==> src/rtl/dport_pkg.sv <==
// Shared encodings and address map constants for the dport register front end.
package dport_pkg;

  typedef enum logic {
    IDLE = 1'b0,
    SLV  = 1'b1
  } state_t;

  localparam logic [19:0] STS_BASE    = 20'h00100;
  localparam logic [31:0] TIMEOUT_PAT = 32'hDEADBEEF;
  localparam int          REG_HI      = 23;
  localparam int          REG_LO      = 20;

endpackage

==> src/rtl/regs_strb_reg.sv <==
// One 32-bit control word with per-byte write enables.
// Updates on the edge where we is high; async reset loads RST.
module regs_strb_reg #(
  parameter logic [31:0] RST = '0
) (
  input  logic        clk,
  input  logic        rst,
  input  logic        we,
  input  logic [3:0]  wstrb,
  input  logic [31:0] wdata,
  output logic [31:0] q
);

  always_ff @(posedge clk or posedge rst) begin
    if (rst) begin
      q <= RST;
    end else if (we) begin
      for (int k = 0; k < 4; k++) begin
        if (wstrb[k]) q[k*8 +: 8] <= wdata[k*8 +: 8];
      end
    end
  end

endmodule

==> src/rtl/regs_bridge.sv <==
// ARM register request decoder: local ctl/sts bank, NSLV req/ack channels, slave timeout.
// Local and decode errors ack one cycle after the start; slave accesses ack one cycle after slvack.
module regs_bridge
  import dport_pkg::*;
#(
  parameter int NCTL    = 4,
  parameter int NSTS    = 2,
  parameter int NSLV    = 2,
  parameter int SLVAW   = 20,
  parameter int TIMEOUT = 1024,
  parameter logic [NCTL*32-1:0] CTL_RST = '0
) (
  input  logic                  clk,
  input  logic                  rst,
  input  logic [31:0]           armaddr,
  input  logic [31:0]           armwdata,
  input  logic [3:0]            armwstrb,
  input  logic                  armwr,
  input  logic                  armreq,
  output logic [31:0]           armrdata,
  output logic                  armack,
  output logic                  armerr,
  output logic [NSLV*SLVAW-1:0] slvaddr,
  output logic [NSLV*32-1:0]    slvwdata,
  output logic [NSLV*4-1:0]     slvwstrb,
  output logic [NSLV-1:0]       slvwr,
  output logic [NSLV-1:0]       slvreq,
  input  logic [NSLV-1:0]       slvack,
  input  logic [NSLV-1:0]       slverr,
  input  logic [NSLV*32-1:0]    slvrdata,
  output logic [NCTL*32-1:0]    ctl,
  input  logic [NSTS*32-1:0]    sts
);

  state_t      state, state_nxt;
  logic        armreq0;
  logic [3:0]  cur;
  logic [31:0] cnt;

  logic [3:0]  region;
  logic [19:0] off;
  logic [31:0] ctl_idx, sts_idx;
  logic        start, ctl_hit, sts_hit, is_local, is_slv, local_ok, timeout;
  logic [31:0] local_rdata, sel_rdata;
  logic        sel_ack, sel_err;
  logic [NCTL-1:0] ctl_we;
  logic        unused_addr;

  assign unused_addr = ^armaddr[31:24];

  always_comb begin
    region      = armaddr[REG_HI:REG_LO];
    off         = armaddr[19:0] & ~20'h3;
    start       = armreq & ~armreq0 & (state == IDLE);
    ctl_idx     = {14'd0, off[19:2]};
    sts_idx     = {14'd0, off[19:2]} - {14'd0, STS_BASE[19:2]};
    ctl_hit     = ctl_idx < 32'(NCTL);
    sts_hit     = (off >= STS_BASE) && (sts_idx < 32'(NSTS));
    is_local    = (region == 4'd0);
    is_slv      = !is_local && ({28'd0, region} <= 32'(NSLV));
    // Status words are read-only, so a write only lands on a ctl hit.
    local_ok    = armwr ? ctl_hit : (ctl_hit || sts_hit);
    local_rdata = '0;
    ctl_we      = '0;
    for (int i = 0; i < NCTL; i++) begin
      if (ctl_idx == 32'(i)) begin
        if (ctl_hit && !armwr) local_rdata = ctl[i*32 +: 32];
        ctl_we[i] = start & is_local & armwr;
      end
    end
    for (int j = 0; j < NSTS; j++) begin
      if (sts_hit && !armwr && !ctl_hit && sts_idx == 32'(j)) local_rdata = sts[j*32 +: 32];
    end
    sel_ack   = 1'b0;
    sel_err   = 1'b0;
    sel_rdata = '0;
    for (int c = 0; c < NSLV; c++) begin
      if (cur == 4'(c)) begin
        sel_ack   = slvack[c];
        sel_err   = slverr[c];
        sel_rdata = slvrdata[c*32 +: 32];
      end
    end
    timeout = (cnt == 32'(TIMEOUT - 1));
  end

  always_comb begin
    state_nxt = state;
    case (state)
      IDLE:    if (start && is_slv) state_nxt = SLV;
      SLV:     if (sel_ack || timeout) state_nxt = IDLE;
      default: state_nxt = IDLE;
    endcase
  end

  always_ff @(posedge clk or posedge rst) begin
    if (rst) state <= IDLE;
    else     state <= state_nxt;
  end

  always_ff @(posedge clk or posedge rst) begin
    if (rst) begin
      armreq0  <= 1'b0;
      armack   <= 1'b0;
      armerr   <= 1'b0;
      armrdata <= '0;
      cur      <= '0;
      cnt      <= '0;
      slvaddr  <= '0;
      slvwdata <= '0;
      slvwstrb <= '0;
      slvwr    <= '0;
      slvreq   <= '0;
    end else begin
      armreq0 <= armreq;
      armack  <= 1'b0;
      if (start) begin
        if (is_slv) begin
          cur <= 4'(region - 4'd1);
          cnt <= '0;
          for (int c = 0; c < NSLV; c++) begin
            if (region == 4'(c + 1)) begin
              slvaddr[c*SLVAW +: SLVAW] <= armaddr[SLVAW-1:0];
              slvwdata[c*32 +: 32]      <= armwdata;
              slvwstrb[c*4 +: 4]        <= armwstrb;
              slvwr[c]                  <= armwr;
              slvreq[c]                 <= 1'b1;
            end
          end
        end else begin
          armack   <= 1'b1;
          armerr   <= !(is_local && local_ok);
          armrdata <= (is_local && local_ok) ? local_rdata : 32'h0;
        end
      end else if (state == SLV) begin
        if (sel_ack || timeout) begin
          // Ack wins over a timeout landing on the same edge.
          armack   <= 1'b1;
          armerr   <= sel_ack ? sel_err : 1'b1;
          armrdata <= sel_ack ? sel_rdata : TIMEOUT_PAT;
          for (int c = 0; c < NSLV; c++) begin
            if (cur == 4'(c)) slvreq[c] <= 1'b0;
          end
        end else begin
          cnt <= cnt + 32'd1;
        end
      end
    end
  end

  for (genvar i = 0; i < NCTL; i++) begin : g_ctl
    regs_strb_reg #(
      .RST(CTL_RST[i*32 +: 32])
    ) u_reg (
      .clk   (clk),
      .rst   (rst),
      .we    (ctl_we[i]),
      .wstrb (armwstrb),
      .wdata (armwdata),
      .q     (ctl[i*32 +: 32])
    );
  end

endmodule

==> config.mk <==
export PLATFORM = asap7
export DESIGN_NAME = regs_bridge
export DESIGN_NICKNAME = d
export VERILOG_FILES = /design/src/rtl/dport_pkg.sv /design/src/rtl/regs_strb_reg.sv /design/src/rtl/regs_bridge.sv
export SDC_FILE = /design/constraint.sdc
export NUM_CORES = 1
export LEC_CHECK = 0
export ABC_AREA = 1
export ABC_CLOCK_PERIOD_IN_PS = 1530
export BUFFER_PORTS_ARGS = -buffer_cell BUFx2_ASAP7_75t_R
export CAP_MARGIN = 10
export CORE_ASPECT_RATIO = 1.4
export CORE_MARGIN = 0.75
export CORE_UTILIZATION = 51
export CORNER = WC
export DETAILED_ROUTE_END_ITERATION = 7
export GPL_ROUTABILITY_DRIVEN = 0
export PLACE_DENSITY = 0.8
export SYNTH_ARGS = -nofsm -noshare
export SYNTH_HDL_FRONTEND = slang
export SYNTH_SLANG_ARGS = --single-unit
==> constraint.sdc <==
# times in ps, capacitances in fF
create_clock -name clk -period 1530 [get_ports clk]
set_input_delay 153 -clock clk [delete_from_list [all_inputs] [get_ports clk]]
set_output_delay 153 -clock clk [all_outputs]
set_load 0.5 [all_outputs]
==> results of run 1 <==
## how the worst min path moves through the flow
stage / endpoint / slack, ps / start
CTS: armreq0 / 27 / armreq
global placement: armerr / 82 / armerr
floorplan: armerr / 79 / armerr
detailed placement: armerr / 85 / armerr
global route: armreq0 / 25 / armreq
finish: armreq0 / 30 / armreq
## cell type report
type	count	area, um2
clock buffer	22	6.24
clock inverter	10	1.39
fill	2722	205
inverter	384	17.0
multi-input combinational	1223	127
sequential	316	120
tap	202	5.89
tie	316	13.8
timing repair buffer	499	36.8
## synthesized netlist by cell type, types with 3 or more instances
library cell  count  area share [%]
NOR3x1            9            0.53
AOI22x1           9            0.48
OAI22x1          23             1.2
BUFx4f           15            0.64
NOR2x1          246             7.9
NAND2x2           5            0.27
NAND2x1         120             3.8
NAND3x2           3            0.32
AO21x2            8            0.30
AND2x2           15            0.48
AOI21x1         137             5.8
BUFx6f            7            0.37
INVx2             6            0.13
AND4x1           13            0.48
AO22x1           25             1.2
AOI211x1         31             2.0
AO21x1          253             8.1
OA21x2           44             1.6
NOR2x2           17            0.91
INVx1           378             6.0
OR3x1             5            0.16
AND3x1          112             3.6
DFFASRHQNx1     316              44
NAND3x1          34             2.0
BUFx3            12            0.38
BUFx2            86             2.3
XOR2x2           14            0.82
OAI21x1          91             3.9
## worst max-delay path: cells and delay by family (launching register included)
kind / cells / cell delay (ps)
and+or+nand+nor: 3 / 182
buffers and inverters: 3 / 338
AOI/OAI and AO/OA: 4 / 211
DFF: 1 / 109
## cell families after synthesis
logic type      after synthesis
buf+inv                     505
flops                       316
other cells                   1
simple gates                586
xor+xnor                     15
compound gates              622
## metal layers
metal / global-route usage [%] / routed length (um)
M2: 31.7 / 2260
M3: 30.4 / 3680
M4: 4.82 / 1170
M5: 3.35 / 292
M6: 0 / 0
M7: 0 / 0
## layout by cell type (no fill, tap or decap), types with 44 or more instances in the layout
cell,instances
BUFx2,489
INVx1,374
DFFASRHQNx1,316
TIEHIx1,316
AO21x1,252
NOR2x1,246
AOI21x1,137
NAND2x1,120
AND3x1,112
OAI21x1,91
OA21x2,44
## state kept, by name, summed over array words and instances, names as in the netlist
register       flops
g_ctl.u_reg.q    128
cnt               32
armrdata          32
slvwr              2
slvwdata          64
armerr             1
slvreq             2
cur                4
slvaddr           40
state              1
armack             1
armreq0            1
slvwstrb           8
## per-stage QoR
stage | instance area [um2] | util (%) | hold WS (ps) | total power (uW) | cells
floorplan | 287 | - | 79.2 | 325 | 2360
global placement | 320 | 60.0 | 82.2 | 372 | 2940
detailed placement | 320 | 60.0 | 84.5 | 375 | 2940
CTS | 328 | 61.5 | 26.5 | 513 | 2972
global route | 328 | 61.5 | 24.7 | 529 | 2972
finish | 328 | 61.5 | 29.9 | 513 | 2972
## power by group through the flow
stage / clock [uW] / combinational, uW / sequential [uW]
5_1_grt: 147 / 162 / 220
4_1_cts: 141 / 153 / 218
3_3_place_gp: 0 / 151 / 221
6_report: 141 / 153 / 218
2_1_floorplan: 0 / 104 / 221
3_5_place_dp: 0 / 153 / 222
==> results.cfg, run 1 <==
[routing]
ant_nets = 0
dr_total_vias = 21300
drt-pass1-iter-count = 4
drc = 0
drt-vias-per-instance = 7.17
drt-total-wl_um = 7410
drtIter0Drc = 497
wire_per_inst_um = 2.49

[timing]
period_needed_ps = 902
rsz0062_at_grt = no
fin_worst_skew_ps = 12.1
max_freq_mhz = 1110
setup_viol = 0
worst_slack_ps = 628
worst_slew_pin_slew_ps = 301
slew-limit-headroom_pct = 5.95
finalMaxSlewViolations = 0
hold_violations = 0
finalSetupTns_ps = 0
min_period_over_period_pct = 59.0

[clock_tree]
post-cts-setup-buffer-count = 0
cts_buffers = 18
htreeDepth = 1
cts_resized = 0
clkTransAtPathRegs_ps = 26
clk_latency_ps = 126
clockRootBuffer = BUFx8
cts_num_sinks = 316
cts_tree = done
cts-hold-fix-buffers = 0
clockBufferDepth = 3

[critical_path]
critPathMaxStageDelay_ps = 153
rr_endpoint = armrdata[14]
crit_type = flip-flop to flip-flop
cp_common_cell = BUFx2
cp-end-kind = flip-flop
worstPathCellList = AND4x1 > BUFx2 > AOI22x1 > BUFx2 > OR2x6 > OAI21x1 > OAI21x1 > BUFx2 > NOR2x1 > AOI21x1
start_kind = flip-flop
r2r_cells = 10
crit_path_end = armrdata[14]
r2r_setup_slack_ps = 628
crit_slowest_cell = BUFx2
worstReg2RegStart = cur[2]
arrival_ps = 990
crit_fanout = 35
required_ps = 1617
critical_path.startpoint = cur[2]

[cells_and_area]
fin_nets = 2962
area_growth_pct = 19.7
drive_gt1_share_pct = 23.7
antennaDiodeCount = 0

[place]
place_ws_ps = 653
port_buffers = 473
dp_hpwl_um = 5600

[synthesis]
synthArstFlopShare_pct = 100
synth_cell_type_count = 39
ys.warnings.count = 1
synth_fa_ha_area_share_pct = 0
ys_seq_area_share_pct = 43.8
netlist_instances = 2045
synthesis.area_um2 = 274
synth_flop_cell = DFFASRHQNx1
avgSynthCellArea_um2 = 0.134
ys_seq_elements = 316
synth_compound_area_share_pct = 24.7
synth_xor_area_share_pct = 0.879
synth_comb_area_leader = compound AO/OA/AOI/OAI gates
yosys.area_share.simple_pct = 20.8

[grt]
grt_pass1_wl_um = 11000
grt_overflow = 0
grt_use_total_pct = 14.3
grt_max_degree = 95
grt_pass1_vias = 19700

[power]
intPower_uw = 339
power_density_mw_per_mm2 = 1560
p_switching_uw = 170
p_seq_share_pct = 42.6
ir_worst_vdd_v = 0.000907
p_leak_uw = 3.50
netSwitchingFraction_pct = 33.2
clkPwrFrac_pct = 27.5
share_comb_of_total_power_pct = 29.9

[floorplanning]
die_h_um = 28.9
die_area_um2 = 609
die_x_um = 21.1
core_um2 = 533
fp-row-count = 101
io_pins = 482
initial_core_util_pct = 51.3

[run]
cap_violations = 0

[min_path]
hold_class = input port to flip-flop
min_delay_path_depth = 1

[status]
status = finished, final reports clean
Power figures use the tool's default switching activity.
==> inputs of run 2 (changes only) <==
--- a/config.mk
+++ b/config.mk
@@ -6,16 +6,16 @@
 export NUM_CORES = 1
 export LEC_CHECK = 0
 export ABC_AREA = 1
-export ABC_CLOCK_PERIOD_IN_PS = 1530
+export ABC_CLOCK_PERIOD_IN_PS = 853
 export BUFFER_PORTS_ARGS = -buffer_cell BUFx2_ASAP7_75t_R
 export CAP_MARGIN = 10
 export CORE_ASPECT_RATIO = 1.4
 export CORE_MARGIN = 0.75
-export CORE_UTILIZATION = 51
+export CORE_UTILIZATION = 56
 export CORNER = WC
 export DETAILED_ROUTE_END_ITERATION = 7
 export GPL_ROUTABILITY_DRIVEN = 0
-export PLACE_DENSITY = 0.8
+export PLACE_DENSITY = 0.83
 export SYNTH_ARGS = -nofsm -noshare
 export SYNTH_HDL_FRONTEND = slang
 export SYNTH_SLANG_ARGS = --single-unit
==> constraint.sdc (replaced) <==
# times in ps, capacitances in fF
create_clock -name clk -period 853 [get_ports clk]
set_input_delay 85.3 -clock clk [delete_from_list [all_inputs] [get_ports clk]]
set_output_delay 85.3 -clock clk [all_outputs]
set_load 0.5 [all_outputs]
==> results.cfg, run 2 (synthesis gave the netlist of run 1 again) <==
[status]
status = finished, violations left
failed_checks = max-slew violations

[critical_path]
crit_slowest_cell = OAI21x1
cp-end-kind = flip-flop
start_kind = flip-flop
crit_fanout = 40
rr_endpoint = armrdata[9]
required_ps = 944
worstPathCellList = AND3x2 > INVx2 > BUFx5 > AO21x1 > INVx1 > OAI21x1 > BUFx3 > NOR2x1 > AOI21x1
arrival_ps = 747
crit_type = flip-flop to flip-flop
r2r_cells = 9
cp_num_buf_inv = 4
worstReg2RegStart = state
r2r_setup_slack_ps = 197
critPathMaxStageDelay_ps = 132
critPathTopFamily = compound AO/OA/AOI/OAI gates

[routing]
dr_total_vias = 21500
drc = 0
drt-pass1-iter-count = 4
wire_per_inst_um = 2.45
drtIter0Drc = 536
ant_nets = 0
drt-total-wl_um = 7340
drt-vias-per-instance = 7.16

[run]
cap_violations = 0

[power]
ir_worst_vdd_v = 0.00155
p_leak_uw = 3.54
power_density_mw_per_mm2 = 2770

[floorplanning]
die_x_um = 20.2
fp-row-count = 96
io_pins = 482
core_um2 = 483
die_area_um2 = 558
initial_core_util_pct = 56.7
die_h_um = 27.7

[cells_and_area]
most-common-layout-cells = BUFx2 (522), INVx1 (374), DFFASRHQNx1 (316), TIEHIx1 (316), AO21x1 (252)
fill_cells = 2575
top_regs = g_ctl.u_reg.q x128, slvwdata x64, slvaddr x40
fin_nets = 3000
area_growth_pct = 20.6
finalInstanceArea_um2 = 330
largest_reg_flops = 128
top_register = g_ctl.u_reg.q
antennaDiodeCount = 0
layout_commonest_cell = BUFx2
drive_gt1_share_pct = 24.7
utilization_pct = 68.4

[timing]
fin_worst_skew_ps = 13.4
finalSetupTns_ps = 0
min_period_over_period_pct = 76.9
whs_ps = 3.13
max_freq_mhz = 1520
slew-limit-headroom_pct = -7.22
finalMaxSlewViolations = 50
period_needed_ps = 656
worst_slew_pin_slew_ps = 343
rsz0062_at_grt = no
worst_slack_ps = 197
setup_viol = 0
hold_violations = 0

[clock_tree]
clockBufferDepth = 3
clockRootBuffer = BUFx8
cts_num_sinks = 316
cts_tree = done
clkTransAtPathRegs_ps = 26
cts_buffers = 18
htreeDepth = 1
clk_latency_ps = 129

[grt]
grt_pass1_vias = 19900
grt_overflow = 0
grt_max_degree = 88
grt_pass1_wl_um = 11000
grt_use_total_pct = 15.6

[min_path]
min_delay_path_depth = 2
whs_endpoint = slvwdata[21]
hold_class = input port to flip-flop
min_from = armwdata[21]

[place]
port_buffers = 473
dp_hpwl_um = 5650
place_ws_ps = 194
placed_cell_area_um2 = 321
==> run 2: cell count changes in the layout (fill, tap and decap cells not counted) <==
cell	before	now
BUFx3	3	8
BUFx6f	3	4
BUFx8	4	6
INVx5	3	0
BUFx10	2	0
INVx4	3	1
CKINVDCx5p33	1	0
BUFx2	489	522
CKINVDCx8	0	1
INVx3	2	5
==> run 2: how the worst max path moves through the flow <==
stage / startpoint / end / slack, ps / cells past startpoint
floorplan: rst / armack / 10 / 1
detailed placement: armaddr[8] / armrdata[19] / 194 / 12
finish: state / armrdata[9] / 197 / 9
CTS: state / armrdata[9] / 215 / 9
global route: state / armrdata[12] / 182 / 9
global placement: armaddr[15] / armrdata[19] / 204 / 12
==> run 2: layer usage <==
layer	GRT usage, %	wire length [um]	share of wire [%]	vias up
M2	32.1	2050	28	11500
M3	34.3	3850	52	1931
M4	5.30	1100	15	311
M5	4.29	337	4.6	4
M6	0	2	0.027	0
M7	0	0	0	-
M1	-	-	-	7727
==> run 2: metrics by stage <==
step	total power, uW	cells
after floorplan	581	2360
after global placement	663	2939
after detailed placement	669	2939
after CTS	913	2991
after global routing	942	2999
final	914	2999
==> run 2: area by class of cell <==
class / count / area, um2 / share of cell area (%)
Tie cell: 316 / 13.8 / 4.19
Inverter: 384 / 17.0 / 5.15
Clock inverter: 8 / 1.12 / 0.340
Tap cell: 192 / 5.60 / 1.70
Clock buffer: 23 / 6.25 / 1.89
Multi-Input combinational cell: 1223 / 127 / 38.4
Timing Repair Buffer: 537 / 39.7 / 12.0
Sequential cell: 316 / 120 / 36.3
==> run 2: what timing repair did <==
action | 4_1_cts | 5_1_grt
gates resized for setup | 0 | 0
endpoints found under the hold margin | 20 | 15
hold buffers | 21 | 8
setup buffers | 0 | 0
==> run 2: report_power, final <==
group	leakage [uW]	internal (uW)	switching, uW	total, uW
Clock	0.146	124	123	247
Combinational	2.59	123	150	276
Sequential	0.805	361	29.3	391
Total	3.54	609	302	914
==> inputs of run 3 (changes only) <==
--- a/config.mk
+++ b/config.mk
@@ -6,7 +6,7 @@
 export NUM_CORES = 1
 export LEC_CHECK = 0
 export ABC_AREA = 1
-export ABC_CLOCK_PERIOD_IN_PS = 853
+export ABC_CLOCK_PERIOD_IN_PS = 620
 export BUFFER_PORTS_ARGS = -buffer_cell BUFx2_ASAP7_75t_R
 export CAP_MARGIN = 10
 export CORE_ASPECT_RATIO = 1.4
==> constraint.sdc (replaced) <==
# times in ps, capacitances in fF
create_clock -name clk -period 620 [get_ports clk]
set_input_delay 62 -clock clk [delete_from_list [all_inputs] [get_ports clk]]
set_output_delay 62 -clock clk [all_outputs]
set_load 0.5 [all_outputs]
==> results.cfg, run 3 (synthesis gave the netlist of run 1 again) <==
[power]
ir_worst_vdd_v = 0.00203
power_density_mw_per_mm2 = 3740
p_leak_uw = 3.74

[clock_tree]
cts_tree = done
cts_buffers = 18
clkTransAtPathRegs_ps = 24
post-cts-setup-buffer-count = 0
clk_latency_ps = 127
htreeDepth = 1
clockRootBuffer = BUFx8
clockBufferDepth = 3
cts_num_sinks = 316

[critical_path]
crit_type = flip-flop to flip-flop
start_kind = flip-flop
worstReg2RegStart = cnt[0]
r2r_setup_slack_ps = 52
crit_fanout = 32
critical_path.startpoint = cnt[0]
required_ps = 714
cp-end-kind = flip-flop
r2r_cells = 9
arrival_ps = 663
rr_endpoint = armrdata[22]

[floorplanning]
fp-row-count = 96
die_area_um2 = 558
die_h_um = 27.7
die_x_um = 20.2
initial_core_util_pct = 56.7
core_um2 = 483
io_pins = 482

[cells_and_area]
most-common-layout-cells = BUFx2 (629), INVx1 (374), DFFASRHQNx1 (316), TIEHIx1 (316), AO21x1 (252)
area_growth_pct = 24.0
top_register = g_ctl.u_reg.q
layout_commonest_cell = BUFx2
antennaDiodeCount = 0
multiInputGateArea_um2 = 127
regArea_um2 = 120
largest_reg_flops = 128
utilization_pct = 70.3
drive_gt1_share_pct = 27.8
fill_cells = 2403
top_regs = g_ctl.u_reg.q x128, slvwdata x64, slvaddr x40
fin_cells = 3118
finalInstanceArea_um2 = 339
fin_nets = 3119

[routing]
wl_m4_um = 1020
dr_total_vias = 22200
wl_m3_um = 3940
drtIter0Drc = 567
drc = 0
drt-vias-per-instance = 7.12
ant_nets = 0
drt-pass1-iter-count = 4
wire_per_inst_um = 2.39
wl_m2_um = 2150
drt-total-wl_um = 7460

[grt]
m4_usage_pct = 4.45
grt_max_degree = 90
grt_use_total_pct = 15.8
grt_pass1_wl_um = 11200
grt_pass1_vias = 20700
grt_overflow = 0
grt-busiest-layer = M3
use_m3_pct = 35.3
use_m2_pct = 32.7

[run]
cap_violations = 0

[place]
placed_cells = 2951
port_buffers = 473
placed_cell_area_um2 = 322
dp_hpwl_um = 5660

[status]
status = finished, final reports clean

[min_path]
min_delay_path_depth = 3
min_from = armaddr[17]
hold_class = input port to flip-flop
whs_endpoint = slvaddr[17]

[timing]
period_needed_ps = 568
hold_violations = 0
finalMaxSlewViolations = 0
max_freq_mhz = 1760
rsz0062_at_grt = no
worst_slew_pin_slew_ps = 244
setup_viol = 0
finalSetupTns_ps = 0
min_period_over_period_pct = 91.7
whs_ps = 2.65
fin_worst_skew_ps = 12.3
slew-limit-headroom_pct = 23.8
[run 3: cell types whose count changed in the layout (fill, tap and decap cells not counted), sizes merged]
cell / previous run / this run
INV: 390 / 387
CKINVDC: 2 / 0
BUF: 560 / 684
[run 3: worst max path at each step]
stage	end	depth (start not counted)
floorplan	armack	1
finish	armrdata[22]	9
global route	armrdata[22]	9
global placement	armrdata[29]	12
detailed placement	armrdata[29]	12
CTS	armrdata[22]	9
[run 3: per-layer routing]
layer,share of wire [%],up-vias
M7,0,-
M6,0.040,0
M5,4.6,2
M4,14,297
M3,53,1943
M2,29,12000
M1,-,7965
[run 3: report_power, final]
part           total [uW]  switching, uW  internal [uW]
clock                 344            163            181
sequential            538           40.7            497
combinational         387            208            177
[run 3: critical path: stages (launching register included)]
cell,delay (ps)
DFFASRHQNx1,112
NOR2x1,57
NAND3x2,42
NOR2x2,44
NAND3x1,38
NAND3x2,34
BUFx3,100
AOI21x1,39
AOI21x1,26
BUFx2,30
[run 3: metrics by stage]
| stage | total power, uW | setup WS (ps) |
|---|---|---|
| floorplan | 797 | 61.5 |
| global placement | 912 | 61.1 |
| detailed placement | 920 | 52.4 |
| CTS | 1270 | 53.8 |
| global route | 1310 | 30.5 |
| finish | 1270 | 51.8 |
[run 3: final cells by class]
class                           count  area share, %
Multi-Input combinational cell   1223           37.4
Sequential cell                   316           35.3
Timing Repair Buffer              656           14.5
Inverter                          384           5.03
Tie cell                          316           4.07
Clock buffer                       28           2.03
Tap cell                          192           1.65
Clock inverter                      3         0.0730
[run 3: repair_timing]
action,CTS,global route
hold buffers,132,4
hold endpoints to repair,302,4
gates resized for setup,0,0
